===== config.mk =====
export PLATFORM = ihp-sg13g2
export DESIGN_NAME = dds_sweep_ctrl
export DESIGN_NICKNAME = d
export VERILOG_FILES = /design/src/rtl/dds_pkg.sv /design/src/rtl/dds_sweep_dwell_timer.sv /design/src/rtl/dds_sweep_ctrl.sv
export SDC_FILE = /design/constraint.sdc
export NUM_CORES = 1
export LEC_CHECK = 0
export ABC_AREA = 1
export BUFFER_PORTS_ARGS = -buffer_cell sg13g2_buf_2
export CAP_MARGIN = 15
export CORE_ASPECT_RATIO = 1.75
export CORE_MARGIN = 24
export CORE_UTILIZATION = 36
export CTS_BUF_LIST = sg13g2_buf_4 sg13g2_buf_8 sg13g2_buf_16
export CTS_CLUSTER_SIZE = 7
export DETAILED_ROUTE_END_ITERATION = 10
export PLACE_DENSITY = 0.62
export SYNTH_ARGS = -nofsm -noshare
export SYNTH_HDL_FRONTEND = slang
export SYNTH_HIERARCHICAL = 1
export SYNTH_SLANG_ARGS = --single-unit

===== constraint.sdc =====
create_clock -name i_clk -period 5.51 [get_ports i_clk]
set_input_delay 1.653 -clock i_clk [delete_from_list [all_inputs] [get_ports i_clk]]
set_output_delay 1.653 -clock i_clk [all_outputs]
set_load 0.01 [all_outputs]

===== src/rtl/dds_pkg.sv =====
// Shared DDS types: sweep modes, sweep FSM states and the coarse increment table.
package dds_pkg;

    localparam int ROM_DEPTH     = 16;
    localparam int INC_WIDTH_DEF = 32;

    typedef enum logic [1:0] {
        SWEEP_UP       = 2'b00,
        SWEEP_DOWN     = 2'b01,
        SWEEP_PINGPONG = 2'b10
    } sweep_mode_e;

    typedef enum logic [2:0] {
        ST_IDLE,
        ST_LOAD,
        ST_DWELL,
        ST_STEP,
        ST_DONE
    } sweep_state_e;

    typedef logic [ROM_DEPTH-1:0][INC_WIDTH_DEF-1:0] inc_table_t;

    // Mode 2'b11 has no meaning of its own and sweeps upward.
    function automatic sweep_mode_e decode_mode(input logic [1:0] mode);
        case (mode)
            2'b01:   return SWEEP_DOWN;
            2'b10:   return SWEEP_PINGPONG;
            default: return SWEEP_UP;
        endcase
    endfunction

endpackage


===== src/rtl/dds_sweep_dwell_timer.sv =====
// Loadable dwell down-counter; a zero load behaves as one, expiry is flagged on the last held cycle.
module dds_sweep_dwell_timer #(
    parameter int DWELL_WIDTH = 16
) (
    input  logic                   i_clk,
    input  logic                   i_rst_n,
    input  logic                   i_en,
    input  logic                   i_load,
    input  logic [DWELL_WIDTH-1:0] i_load_val,
    input  logic                   i_run,
    output logic                   o_expire
);

    logic [DWELL_WIDTH-1:0] cnt;

    assign o_expire = i_en & i_run & (cnt <= DWELL_WIDTH'(1));

    always_ff @(posedge i_clk or negedge i_rst_n) begin
        if (!i_rst_n) begin
            cnt <= '0;
        end else if (i_en) begin
            if (i_load) begin
                cnt <= (i_load_val == '0) ? DWELL_WIDTH'(1) : i_load_val;
            end else if (i_run && cnt > DWELL_WIDTH'(1)) begin
                cnt <= cnt - DWELL_WIDTH'(1);
            end
        end
    end

endmodule


===== src/rtl/dds_sweep_ctrl.sv =====
// DDS frequency-sweep sequencer over the coarse increment table with optional linear fine steps.
// Build option DDS_SWEEP_LOOP_EN: restart from LOAD after each completed sweep until stopped.
//
// state    | meaning
// IDLE     | waiting for start
// LOAD     | latch config, output first table value
// DWELL    | hold current value for the dwell time
// STEP     | compute and output the next value
// DONE     | pulse done, then IDLE (or LOAD when looping)
module dds_sweep_ctrl
    import dds_pkg::*;
#(
    parameter int INC_WIDTH      = 32,
    parameter int DWELL_WIDTH    = 16,
    parameter int MAX_FINE_SHIFT = 4
) (
    input  logic                                i_clk,
    input  logic                                i_rst_n,
    input  logic                                i_enable,
    input  logic                                i_start,
    input  logic                                i_stop,
    input  logic [1:0]                          i_mode,
    input  logic [3:0]                          i_idx_lo,
    input  logic [3:0]                          i_idx_hi,
    input  logic [2:0]                          i_fine_shift,
    input  logic [DWELL_WIDTH-1:0]              i_dwell,
    input  logic [ROM_DEPTH-1:0][INC_WIDTH-1:0] i_rom_incremento_grueso,
    output logic [INC_WIDTH-1:0]                o_incremento,
    output logic                                o_inc_valid,
    output logic [3:0]                          o_idx,
    output logic                                o_busy,
    output logic                                o_done
);

    sweep_state_e             state;
    sweep_mode_e              mode_q;
    logic [3:0]               lo_q;
    logic [3:0]               hi_q;
    logic [2:0]               shift_q;
    logic [DWELL_WIDTH-1:0]   dwell_q;
    logic                     single_q;
    logic                     dir_up;
    logic [MAX_FINE_SHIFT-1:0] sub;
    logic                     valid_q;
    logic                     done_q;

    sweep_mode_e              ld_mode;
    logic                     ld_single;
    logic [3:0]               ld_idx;
    logic [2:0]               ld_shift;
    logic [3:0]               idx_nb;
    logic [MAX_FINE_SHIFT-1:0] sub_max;
    logic signed [INC_WIDTH:0] diff;
    logic [INC_WIDTH-1:0]     delta;
    logic                     last_val;
    logic                     tmr_expire;
    logic [DWELL_WIDTH-1:0]   tmr_load_val;

    assign ld_mode   = decode_mode(i_mode);
    assign ld_single = (i_idx_lo >= i_idx_hi);
    assign ld_idx    = (ld_mode == SWEEP_DOWN && !ld_single) ? i_idx_hi : i_idx_lo;
    assign ld_shift  = (i_fine_shift > 3'(MAX_FINE_SHIFT)) ? 3'(MAX_FINE_SHIFT) : i_fine_shift;

    // Neighbouring table point in the current direction; delta is the signed per-substep slope.
    assign idx_nb  = dir_up ? o_idx + 4'd1 : o_idx - 4'd1;
    assign sub_max = MAX_FINE_SHIFT'((32'd1 << shift_q) - 32'd1);
    assign diff    = $signed({1'b0, i_rom_incremento_grueso[idx_nb]})
                   - $signed({1'b0, i_rom_incremento_grueso[o_idx]});
    assign delta   = INC_WIDTH'(diff >>> shift_q);

    // Ping-pong flips direction on reaching hi, so its up leg never matches here.
    assign last_val = single_q | ((sub == '0) & (dir_up ? (o_idx == hi_q) : (o_idx == lo_q)));

    assign tmr_load_val = (state == ST_LOAD) ? i_dwell : dwell_q;

    dds_sweep_dwell_timer #(
        .DWELL_WIDTH (DWELL_WIDTH)
    ) u_dwell_timer (
        .i_clk      (i_clk),
        .i_rst_n    (i_rst_n),
        .i_en       (i_enable),
        .i_load     ((state == ST_LOAD) || (state == ST_STEP)),
        .i_load_val (tmr_load_val),
        .i_run      (state == ST_DWELL),
        .o_expire   (tmr_expire)
    );

    // Pulses stay pending in their registers while disabled and appear once enable returns.
    assign o_inc_valid = valid_q & i_enable;
    assign o_done      = done_q & i_enable;

    always_ff @(posedge i_clk or negedge i_rst_n) begin
        if (!i_rst_n) begin
            state        <= ST_IDLE;
            mode_q       <= SWEEP_UP;
            lo_q         <= '0;
            hi_q         <= '0;
            shift_q      <= '0;
            dwell_q      <= '0;
            single_q     <= 1'b0;
            dir_up       <= 1'b1;
            sub          <= '0;
            o_idx        <= '0;
            o_incremento <= '0;
            o_busy       <= 1'b0;
            valid_q      <= 1'b0;
            done_q       <= 1'b0;
        end else if (i_enable) begin
            valid_q <= 1'b0;
            done_q  <= 1'b0;
            if (i_stop && state != ST_IDLE) begin
                state  <= ST_IDLE;
                o_busy <= 1'b0;
            end else begin
                case (state)
                    ST_IDLE: begin
                        if (i_start && !i_stop) begin
                            state  <= ST_LOAD;
                            o_busy <= 1'b1;
                        end
                    end
                    ST_LOAD: begin
                        mode_q       <= ld_mode;
                        lo_q         <= i_idx_lo;
                        hi_q         <= i_idx_hi;
                        shift_q      <= ld_shift;
                        dwell_q      <= i_dwell;
                        single_q     <= ld_single;
                        dir_up       <= (ld_mode != SWEEP_DOWN);
                        sub          <= '0;
                        o_idx        <= ld_idx;
                        o_incremento <= i_rom_incremento_grueso[ld_idx];
                        valid_q      <= 1'b1;
                        state        <= ST_DWELL;
                    end
                    ST_DWELL: begin
                        if (tmr_expire) begin
                            state <= last_val ? ST_DONE : ST_STEP;
                        end
                    end
                    ST_STEP: begin
                        if (sub == sub_max) begin
                            sub          <= '0;
                            o_idx        <= idx_nb;
                            o_incremento <= i_rom_incremento_grueso[idx_nb];
                            if (mode_q == SWEEP_PINGPONG && dir_up && idx_nb == hi_q) begin
                                dir_up <= 1'b0;
                            end
                        end else begin
                            sub          <= sub + 1'b1;
                            o_incremento <= o_incremento + delta;
                        end
                        valid_q <= 1'b1;
                        state   <= ST_DWELL;
                    end
                    ST_DONE: begin
                        done_q <= 1'b1;
`ifdef DDS_SWEEP_LOOP_EN
                        state  <= ST_LOAD;
`else
                        state  <= ST_IDLE;
                        o_busy <= 1'b0;
`endif
                    end
                    default: state <= ST_IDLE;
                endcase
            end
        end
    end

endmodule

===== ihp-sg13g2_excerpts/config.mk =====
# From ihp-sg13g2/config.mk (excerpt)
# The design's config.mk overrides what is set with ?=.
export DONT_USE_CELLS += \
sg13g2_lgcp_1 \
sg13g2_sighold \
sg13g2_slgcp_1 \
sg13g2_dfrbp_2
export IO_PLACER_V ?= Metal2
export IO_PLACER_H ?= Metal3
export CORE_MARGIN ?= 17.5
export PLACE_DENSITY ?= 0.65
export MIN_ROUTING_LAYER    ?= Metal2
export MAX_ROUTING_LAYER    ?= Metal5

===== ihp-sg13g2_excerpts/tech.lef =====
# From ihp-sg13g2/lef/sg13g2_tech.lef (excerpt)
LAYER Metal2
  TYPE ROUTING ;
  DIRECTION VERTICAL ;
  PITCH 0.48 ;
  WIDTH 0.20 ;
END Metal2
LAYER Metal3
  TYPE ROUTING ;
  DIRECTION HORIZONTAL ;
  PITCH 0.42 ;
  WIDTH 0.20 ;
END Metal3
LAYER Metal4
  TYPE ROUTING ;
  DIRECTION VERTICAL ;
  PITCH 0.48 ;
  WIDTH 0.20 ;
END Metal4
LAYER Metal5
  TYPE ROUTING ;
  DIRECTION HORIZONTAL ;
  PITCH 0.42 ;
  WIDTH 0.20 ;
END Metal5
# From ihp-sg13g2/lef/sg13g2_stdcell.lef (excerpt)
SITE CoreSite
  CLASS CORE ;
  SIZE 0.48 BY 3.78 ;
END CoreSite

===== ihp-sg13g2_excerpts/setRC.tcl =====
# From ihp-sg13g2/setRC.tcl (excerpt)
# kohm/um and pF/um, for estimates until the routed wires are extracted.
set_layer_rc -layer Metal2 -resistance 2.53519E-03 -capacitance 1.69121E-04
set_layer_rc -layer Metal3 -resistance 1.54329E-03 -capacitance 1.82832E-04
set_layer_rc -layer Metal4 -resistance 6.31424E-04 -capacitance 1.66454E-04
set_layer_rc -layer Metal5 -resistance 6.84051E-04 -capacitance 8.57431E-05
set_wire_rc -signal -resistance 2.07259E-03 -capacitance 1.73072E-04
set_wire_rc -clock -resistance 2.48603E-03 -capacitance 1.44812E-04

===== ihp-sg13g2_excerpts/cells.lib =====
/* Parts of the Liberty data used for synthesis and timing (excerpt, values as in the source).
   Cells: for some kinds of gate, the type with the most instances after synthesis. Some cells of
   the worst setup path after layout are included. Delay tables are given for some arcs of that
   path, cut to the rows and columns near its slews and loads. The other tables are samples, cut to
   their first index points. Everything else is left out. */
/* ihp-sg13g2/lib/sg13g2_stdcell_typ_1p20V_25C.lib */
library (sg13g2_stdcell_typ_1p20V_25C) {
  delay_model : table_lookup;
  capacitive_load_unit (1,pf);
  leakage_power_unit : "1pW";
  time_unit : "1ns";
  voltage_unit : "1V";
  nom_temperature : 25;
  nom_voltage : 1.2;
  operating_conditions (sg13g2_stdcell_typ_1p20V_25C) {
    process : 1;
    temperature : 25;
    voltage : 1.2;
  }
  power_lut_template (POWER_7x7ds1) {
    variable_1 : input_transition_time;
    variable_2 : total_output_net_capacitance;
  }
  lu_table_template (TIMING_DELAY_7x7ds1) {
    variable_1 : input_net_transition;
    variable_2 : total_output_net_capacitance;
  }
  cell (sg13g2_a21oi_1) {
    area : 9.072;
    cell_leakage_power : 114.477;
    pin (Y) {
      direction : "output";
      function : "!((A1*A2)+B1)";
      timing () {
        related_pin : "A2";
        timing_sense : negative_unate;
        timing_type : combinational;
        cell_rise (TIMING_DELAY_7x7ds1) {
          index_1 ("0.0186, 0.0966");
          index_2 ("0.001, 0.0234, 0.039");
          values ( \
            "0.0549455, 0.186451, 0.276798", \
            "0.0831245, 0.219637, 0.310125" \
          );
        }
      }
      internal_power () {
        related_pin : "B1";
        rise_power (POWER_7x7ds1) {
          index_1 ("0.0186, 0.0966, 0.174");
          index_2 ("0.001, 0.0234");
          values ( \
            "0.00220478, 0.00264468", \
            "0.00214634, 0.00240001", \
            "0.00229774, 0.00232475" \
          );
        }
      }
    }
    pin (A1) {
      direction : "input";
      capacitance : 0.00301392;
      rise_capacitance : 0.00298592;
      fall_capacitance : 0.00304192;
    }
    pin (A2) {
      direction : "input";
      capacitance : 0.00304949;
      rise_capacitance : 0.00309582;
      fall_capacitance : 0.00300316;
    }
    pin (B1) {
      direction : "input";
      capacitance : 0.00287829;
      rise_capacitance : 0.0029488;
      fall_capacitance : 0.00280779;
    }
  }
  cell (sg13g2_buf_8) {
    area : 23.5872;
    pin (X) {
      direction : "output";
      function : "A";
      timing () {
        related_pin : "A";
        timing_sense : positive_unate;
        timing_type : combinational;
        cell_rise (TIMING_DELAY_7x7ds1) {
          index_1 ("0.0186, 0.0966");
          index_2 ("0.001, 0.1872, 0.312");
          values ( \
            "0.0558704, 0.128711, 0.172578", \
            "0.0936785, 0.167695, 0.211413" \
          );
        }
      }
    }
    pin (A) {
      direction : "input";
      capacitance : 0.00856578;
      rise_capacitance : 0.00870885;
      fall_capacitance : 0.00842272;
    }
  }
  cell (sg13g2_inv_1) {
    area : 5.4432;
    cell_leakage_power : 63.0032;
    pin (Y) {
      direction : "output";
      function : "!(A)";
    }
    pin (A) {
      direction : "input";
      capacitance : 0.00286745;
      rise_capacitance : 0.0029192;
      fall_capacitance : 0.00281571;
    }
  }
  cell (sg13g2_inv_2) {
    area : 7.2576;
    pin (Y) {
      direction : "output";
      function : "!(A)";
      timing () {
        related_pin : "A";
        timing_sense : negative_unate;
        timing_type : combinational;
        cell_rise (TIMING_DELAY_7x7ds1) {
          index_1 ("0.0186, 0.0966");
          index_2 ("0.001, 0.0468, 0.078");
          values ( \
            "0.0178818, 0.0843021, 0.127549", \
            "0.0336635, 0.126716, 0.171697" \
          );
        }
      }
    }
    pin (A) {
      direction : "input";
      capacitance : 0.00567488;
      rise_capacitance : 0.0057764;
      fall_capacitance : 0.00557335;
    }
  }
  cell (sg13g2_nand2_2) {
    area : 10.8864;
    pin (Y) {
      direction : "output";
      function : "!(A*B)";
      timing () {
        related_pin : "A";
        timing_sense : negative_unate;
        timing_type : combinational;
        cell_fall (TIMING_DELAY_7x7ds1) {
          index_1 ("0.0186, 0.0966");
          index_2 ("0.001, 0.0468, 0.078");
          values ( \
            "0.027759, 0.128487, 0.194985", \
            "0.0486642, 0.169885, 0.237191" \
          );
        }
      }
    }
    pin (A) {
      direction : "input";
      capacitance : 0.00559162;
      rise_capacitance : 0.00568422;
      fall_capacitance : 0.00549903;
    }
    pin (B) {
      direction : "input";
      capacitance : 0.00571313;
      rise_capacitance : 0.00595231;
      fall_capacitance : 0.00547395;
    }
  }
  cell (sg13g2_nand3_1) {
    area : 9.072;
    cell_leakage_power : 87.1848;
    pin (Y) {
      direction : "output";
      function : "!(A*B*C)";
    }
    pin (A) {
      direction : "input";
      capacitance : 0.00287977;
      rise_capacitance : 0.00291574;
      fall_capacitance : 0.0028438;
    }
    pin (B) {
      direction : "input";
      capacitance : 0.00300949;
      rise_capacitance : 0.00311491;
      fall_capacitance : 0.00290407;
    }
    pin (C) {
      direction : "input";
      capacitance : 0.00297917;
      rise_capacitance : 0.00310025;
      fall_capacitance : 0.00285809;
    }
  }
  cell (sg13g2_nor2_2) {
    area : 10.8864;
    pin (Y) {
      direction : "output";
      function : "!(A+B)";
      timing () {
        related_pin : "A";
        timing_sense : negative_unate;
        timing_type : combinational;
        cell_fall (TIMING_DELAY_7x7ds1) {
          index_1 ("0.0966, 0.174");
          index_2 ("0.001, 0.0234");
          values ( \
            "0.0488899, 0.091966", \
            "0.0630889, 0.119788" \
          );
        }
      }
    }
    pin (A) {
      direction : "input";
      capacitance : 0.00580332;
      rise_capacitance : 0.0057576;
      fall_capacitance : 0.00584904;
    }
    pin (B) {
      direction : "input";
      capacitance : 0.00560432;
      rise_capacitance : 0.00575112;
      fall_capacitance : 0.00545751;
    }
  }
  cell (sg13g2_o21ai_1) {
    area : 9.072;
    cell_leakage_power : 126.64;
    pin (Y) {
      direction : "output";
      function : "!((A1+A2)*B1)";
      timing () {
        related_pin : "A1";
        timing_sense : negative_unate;
        timing_type : combinational;
        cell_rise (TIMING_DELAY_7x7ds1) {
          index_1 ("0.0186, 0.0966");
          index_2 ("0.001, 0.0234, 0.039");
          values ( \
            "0.0668415, 0.223627, 0.330984", \
            "0.0953483, 0.256032, 0.363672" \
          );
        }
      }
    }
    pin (A1) {
      direction : "input";
      capacitance : 0.00337155;
      rise_capacitance : 0.00346418;
      fall_capacitance : 0.00327892;
    }
    pin (A2) {
      direction : "input";
      capacitance : 0.0033406;
      rise_capacitance : 0.00352754;
      fall_capacitance : 0.00315366;
    }
    pin (B1) {
      direction : "input";
      capacitance : 0.00320963;
      rise_capacitance : 0.00329962;
      fall_capacitance : 0.00311964;
    }
  }
  cell (sg13g2_xnor2_1) {
    area : 14.5152;
    pin (Y) {
      direction : "output";
      function : "!(A^B)";
      timing () {
        related_pin : "A";
        timing_sense : non_unate;
        timing_type : combinational;
        cell_fall (TIMING_DELAY_7x7ds1) {
          index_1 ("0.0186, 0.0966");
          index_2 ("0.001, 0.0234");
          values ( \
            "0.0484446, 0.143705", \
            "0.0771565, 0.180533" \
          );
        }
      }
    }
    pin (A) {
      direction : "input";
      capacitance : 0.00562179;
      rise_capacitance : 0.00565498;
      fall_capacitance : 0.0055886;
    }
    pin (B) {
      direction : "input";
      capacitance : 0.00508831;
      rise_capacitance : 0.00510961;
      fall_capacitance : 0.00506701;
    }
  }
}

The excerpt's cells in the synthesized netlist
{"lib_cell": "a21oi_1", "count": 653, "area_um2": 5924.0}
{"lib_cell": "nand3_1", "count": 638, "area_um2": 5787.9}
{"lib_cell": "o21ai_1", "count": 612, "area_um2": 5552.1}
{"lib_cell": "inv_1", "count": 427, "area_um2": 2324.2}
{"lib_cell": "nand2_2", "count": 60, "area_um2": 653.2}
{"lib_cell": "buf_8", "count": 44, "area_um2": 1037.8}
{"lib_cell": "xnor2_1", "count": 41, "area_um2": 595.1}
{"lib_cell": "inv_2", "count": 7, "area_um2": 50.8}
{"lib_cell": "nor2_2", "count": 6, "area_um2": 65.3}
{"lib_cell": "other types (24)", "count": 1687, "area_um2": 19022.4}
{"lib_cell": "total", "count": 4175, "area_um2": 41012.9}

Slew, load and delay along the final worst setup path
Loads are pin plus wire capacitance. Wire resistance can move a delay away from a plain table lookup.
{"block": "layout_launch", "kind": "input port to flip-flop", "input_arrival_ns": 1.6530}
{"lib_cell": "buf_8", "pins": "A->X", "edge_in_out": "rise->rise", "wire_delay_in_ns": 0.0002, "in_slew_ns": 0.0005, "load_pF": 0.0193, "cell_delay_ns": 0.0541}
{"lib_cell": "inv_4", "pins": "A->Y", "edge_in_out": "rise->fall", "wire_delay_in_ns": 0.0003, "in_slew_ns": 0.0219, "load_pF": 0.0121, "cell_delay_ns": 0.0237}
{"lib_cell": "a21oi_2", "pins": "A2->Y", "edge_in_out": "fall->rise", "wire_delay_in_ns": 0.0001, "in_slew_ns": 0.0156, "load_pF": 0.0074, "cell_delay_ns": 0.0686}
{"lib_cell": "o21ai_1", "pins": "B1->Y", "edge_in_out": "rise->fall", "wire_delay_in_ns": 0.0001, "in_slew_ns": 0.0671, "load_pF": 0.0044, "cell_delay_ns": 0.0597}
{"lib_cell": "a21oi_1", "pins": "A2->Y", "edge_in_out": "fall->rise", "wire_delay_in_ns": 0.0000, "in_slew_ns": 0.0639, "load_pF": 0.0078, "cell_delay_ns": 0.1122}
{"lib_cell": "nor2_1", "pins": "A->Y", "edge_in_out": "rise->fall", "wire_delay_in_ns": 0.0001, "in_slew_ns": 0.1018, "load_pF": 0.0086, "cell_delay_ns": 0.0771}
{"lib_cell": "nor2_2", "pins": "B->Y", "edge_in_out": "fall->rise", "wire_delay_in_ns": 0.0001, "in_slew_ns": 0.0505, "load_pF": 0.0169, "cell_delay_ns": 0.0917}
{"lib_cell": "nor2_2", "pins": "A->Y", "edge_in_out": "rise->fall", "wire_delay_in_ns": 0.0005, "in_slew_ns": 0.1061, "load_pF": 0.0101, "cell_delay_ns": 0.0688}
{"lib_cell": "buf_2", "pins": "A->X", "edge_in_out": "fall->fall", "wire_delay_in_ns": 0.0002, "in_slew_ns": 0.0422, "load_pF": 0.0093, "cell_delay_ns": 0.0832}
{"lib_cell": "inv_2", "pins": "A->Y", "edge_in_out": "fall->rise", "wire_delay_in_ns": 0.0000, "in_slew_ns": 0.0276, "load_pF": 0.0080, "cell_delay_ns": 0.0302}
{"lib_cell": "nand2_2", "pins": "A->Y", "edge_in_out": "rise->fall", "wire_delay_in_ns": 0.0001, "in_slew_ns": 0.0244, "load_pF": 0.0074, "cell_delay_ns": 0.0436}
{"lib_cell": "nand2_2", "pins": "A->Y", "edge_in_out": "fall->rise", "wire_delay_in_ns": 0.0001, "in_slew_ns": 0.0372, "load_pF": 0.0098, "cell_delay_ns": 0.0386}
{"lib_cell": "[... 33 more ...]"}
{"lib_cell": "buf_1", "pins": "A->X", "edge_in_out": "rise->rise", "wire_delay_in_ns": 0.0001, "in_slew_ns": 0.0360, "load_pF": 0.0051, "cell_delay_ns": 0.0692}
{"lib_cell": "buf_1", "pins": "A->X", "edge_in_out": "rise->rise", "wire_delay_in_ns": 0.0001, "in_slew_ns": 0.0307, "load_pF": 0.0082, "cell_delay_ns": 0.0759}
{"lib_cell": "buf_1", "pins": "A->X", "edge_in_out": "rise->rise", "wire_delay_in_ns": 0.0001, "in_slew_ns": 0.0423, "load_pF": 0.0059, "cell_delay_ns": 0.0743}
{"lib_cell": "buf_1", "pins": "A->X", "edge_in_out": "rise->rise", "wire_delay_in_ns": 0.0001, "in_slew_ns": 0.0340, "load_pF": 0.0034, "cell_delay_ns": 0.0632}
{"lib_cell": "buf_1", "pins": "A->X", "edge_in_out": "rise->rise", "wire_delay_in_ns": 0.0000, "in_slew_ns": 0.0242, "load_pF": 0.0055, "cell_delay_ns": 0.0652}
{"lib_cell": "buf_1", "pins": "A->X", "edge_in_out": "rise->rise", "wire_delay_in_ns": 0.0000, "in_slew_ns": 0.0317, "load_pF": 0.0044, "cell_delay_ns": 0.0652}
{"lib_cell": "buf_1", "pins": "A->X", "edge_in_out": "rise->rise", "wire_delay_in_ns": 0.0000, "in_slew_ns": 0.0279, "load_pF": 0.0061, "cell_delay_ns": 0.0687}
{"lib_cell": "buf_1", "pins": "A->X", "edge_in_out": "rise->rise", "wire_delay_in_ns": 0.0001, "in_slew_ns": 0.0343, "load_pF": 0.0077, "cell_delay_ns": 0.0760}
{"lib_cell": "xnor2_1", "pins": "A->Y", "edge_in_out": "rise->fall", "wire_delay_in_ns": 0.0001, "in_slew_ns": 0.0405, "load_pF": 0.0106, "cell_delay_ns": 0.0981}
{"lib_cell": "o21ai_1", "pins": "A1->Y", "edge_in_out": "fall->rise", "wire_delay_in_ns": 0.0002, "in_slew_ns": 0.0796, "load_pF": 0.0066, "cell_delay_ns": 0.1291}
{"lib_cell": "nand3_1", "pins": "A->Y", "edge_in_out": "rise->fall", "wire_delay_in_ns": 0.0001, "in_slew_ns": 0.1117, "load_pF": 0.0036, "cell_delay_ns": 0.0900}
{"lib_cell": "o21ai_1", "pins": "B1->Y", "edge_in_out": "fall->rise", "wire_delay_in_ns": 0.0000, "in_slew_ns": 0.0714, "load_pF": 0.0019, "cell_delay_ns": 0.0461}
{"block": "layout_capture", "arrival_ns": 6.0692, "required_time_ns": 5.6054, "path_slack_ns": -0.4638}

==> flow_summary.yaml <==
grt:
  grt_max_degree: 17
  grt.total_usage_pct: 14.8
  grt_remaining_overflow: 0
  grt_antenna_before_repair: 0
  grt_pass1_vias: 31900
  grt_pass1_wl_mm: 250
final_layout:
  fin_nets: 5865
  nFillCells: 7763
  drive_above_1_share_pct: 15.7
  fin_area_mm2: 0.0502
  synthToLayoutAreaGrowth_pct: 22.4
  diodes: 0
  register_area_mm2: 0.00456
  multi_input_area_mm2: 0.0302
place:
  dp_hpwl_mm: 152
  routabilityCongestion: 0.623
  pre_cts_slack_ns: -0.316
  placed_area_mm2: 0.0484
  io_buffers: 584
clock_tree:
  htreeDepth: 4
  cts_sinks: 93
  clock_latency_ns: 0.23
  ctsLongestPathBuffers: 2
  path_clk_slew_ns: 0.03
  clockRootBuffer: "buf_16"
  numCtsBuffers: 17
  cts_tree: "built"
timing:
  worst_pin_slew_ns: 0.613
  fanout_violations: 1
  timing.fmax_ghz: 0.167
  setup_violations: 10
  slew_headroom_pct: 75.5
  setup_ws_ns: -0.464
  post-route-period-util_pct: 108
  finalMaxSlewViolations: 0
  rsz0062_at_grt: "true"
  hold_viol_final: 0
  skew_ns: 0.00766
  min_period_ns: 5.97
  finalSetupTns_ns: -1.88
yosys:
  synth_area_leader_cell: "a21oi_1"
  syn_nets: 4721
  synthFlopType: "dfrbpq_1"
  synth_cells: 4175
  postSynthAreaPerCell_um2: 9.83
  ys_ff_latch: 93
  yosysWarnings: 4
  seq_area_frac_synth_pct: 11.1
  synth_cell_types: 33
  synth.most_common_cell: "a21oi_1"
  synthTopCellsByCount: "a21oi_1 (653), nand3_1 (638), o21ai_1 (612)"
  syn_area_mm2: 0.0410
  synth_top_area_share_pct: 14.4
  synthTopCellsByArea: "a21oi_1 (14%), nand3_1 (14%), o21ai_1 (14%)"
critical_path:
  setup.worst_path.class: "primary input to flop"
  worstSetupEndpointType: "flop"
  crit_path_start_kind: "primary input"
  crit_required_ns: 5.61
  critPathTopFamily: "buffers and inverters"
  slowest_delay_ns: 0.20
  arrival_ns: 6.07
  cp_num_buf_inv: 35
  slowest_stage: "nand3_1"
  cp_max_fo: 2
  crit_top_cell: "buf_1"
route:
  num_vias: 35855
  wl_per_cell_um: 33.5
  vias_per_cell: 6.74
  drc: 0
  wl_metal2_mm: 75.0
  wl_metal3_mm: 77.2
  dr.pass1.iters: 5
  wl_metal4_mm: 25.5
  ant_nets: 0
  drt-total-wl_mm: 178
  drt_iter0_markers: 3897
floorplan:
  die_area_mm2: 0.150
  die_h_um: 495
  nWellTaps: 0
  io_pins: 585
  start_util_pct: 36.4
  die_w_um: 303
  core_area_mm2: 0.113
  rows: 117
run_status:
  status: "complete, but fails checks"
  violations: "fanout limit, setup timing"
run:
  cap_violations: 0
min_path:
  hold_class: "flop to flop"
[worst reg2reg max path: cells and delay by family (launching register included)]
| kind | cells | stage delay (ns) |
|---|---|---|
| AOI/OAI and AO/OA | 5 | 0.47 |
| and+or+nand+nor | 14 | 1.40 |
| xor gates and xnor gates | 1 | 0.10 |
| buffers and inverters | 33 | 3.14 |
| DFF | 1 | 0.35 |
[placed cells by master (no fill, tap or decap), types with 2 or more instances in the layout]
master    instances
buf_4             2
xor2_1           11
inv_2            18
buf_8            13
buf_16           18
a22oi_1         235
and2_1           25
a21oi_1         634
dfrbpq_1         93
a21o_1           42
nand4_1          32
nand2_1         467
inv_4             7
and3_1           20
nand3_1         638
buf_1           859
o21ai_1         612
buf_2           616
nor2b_1          33
nand2b_2          2
nor2_2           20
nor4_1            5
nand2b_1         64
a21oi_2          26
nor3_1           13
inv_1           417
a221oi_1          9
nand2_2         107
nor2b_2           4
nor2_1          185
nand3b_1         50
xnor2_1          41
[final cells by class]
type / count / area share (%)
Clock buffer: 17 / 1.54
Clock inverter: 3 / 0.0325
Inverter: 440 / 4.94
Multi-Input combinational cell: 3276 / 60.1
Sequential cell: 93 / 9.08
Timing Repair Buffer: 1491 / 24.3
[state kept, by name (all words and copies together), names as in the netlist, 2 cells and up]
name,cells
o_idx,4
o_incremento,32
shift_q,3
hi_q,4
u_dwell_timer/cnt,16
state,3
lo_q,4
sub,4
mode_q,2
dwell_q,16
[timing repair]
item                       4_1_cts  5_1_grt
setup buffers                    1       76
pin swaps                        0       51
setup endpoints to repair        7       15
hold buffers                     0        0
hold endpoints to repair         0        0
gates resized for setup          3      110
[stage by stage]
stage                     hold WS, ns  utilization [%]  std cells
after floorplan                 0.265                -       4175
after global placement          0.276             42.9       5227
after detailed placement        0.283             42.9       5227
after CTS                       0.290             43.7       5248
after global routing            0.306             44.5       5320
final                           0.291             44.5       5320
[final timing paths]
path,start,end,slack [ns],depth (start not counted)
setup / recovery,i_rom_incremento_grueso[194],o_incremento[2]$_DFFE_PN0P_,-0.46,57
hold / removal,dwell_q[10]$_DFFE_PN0P_,dwell_q[10]$_DFFE_PN0P_,0.29,2
setup reg to reg,o_idx[2]$_DFFE_PN0P_,o_incremento[2]$_DFFE_PN0P_,-0.07,53
hold reg to reg,dwell_q[10]$_DFFE_PN0P_,dwell_q[10]$_DFFE_PN0P_,0.29,2
max in group asynchronous,i_rst_n,o_incremento[25]$_DFFE_PN0P_,2.77,5
min in group asynchronous,i_rst_n,dwell_q[6]$_DFFE_PN0P_,1.68,1
[cell families (layout without fill, tap and decap cells)]
family	after synthesis	after routing	share of synthesized area, %
simple gates	1665	1665	34.8
mux	1	1	0.0442
compound gates	1558	1558	36.1
buf+inv	806	1951	16.1
flops	93	93	11.1
xor+xnor	52	52	1.84
[per-layer routing]
layer	global-route usage [%]	share of wire, %	vias up
Metal3	22.8	43	2890
Metal5	0.0929	0.45	-
Metal4	2.57	14	76
Metal1	-	-	16802
Metal2	35.1	42	16087
Power is left out: the tool's default activity adds up to more than one toggle a clock period on the data nets, which glitch-free logic cannot reach.
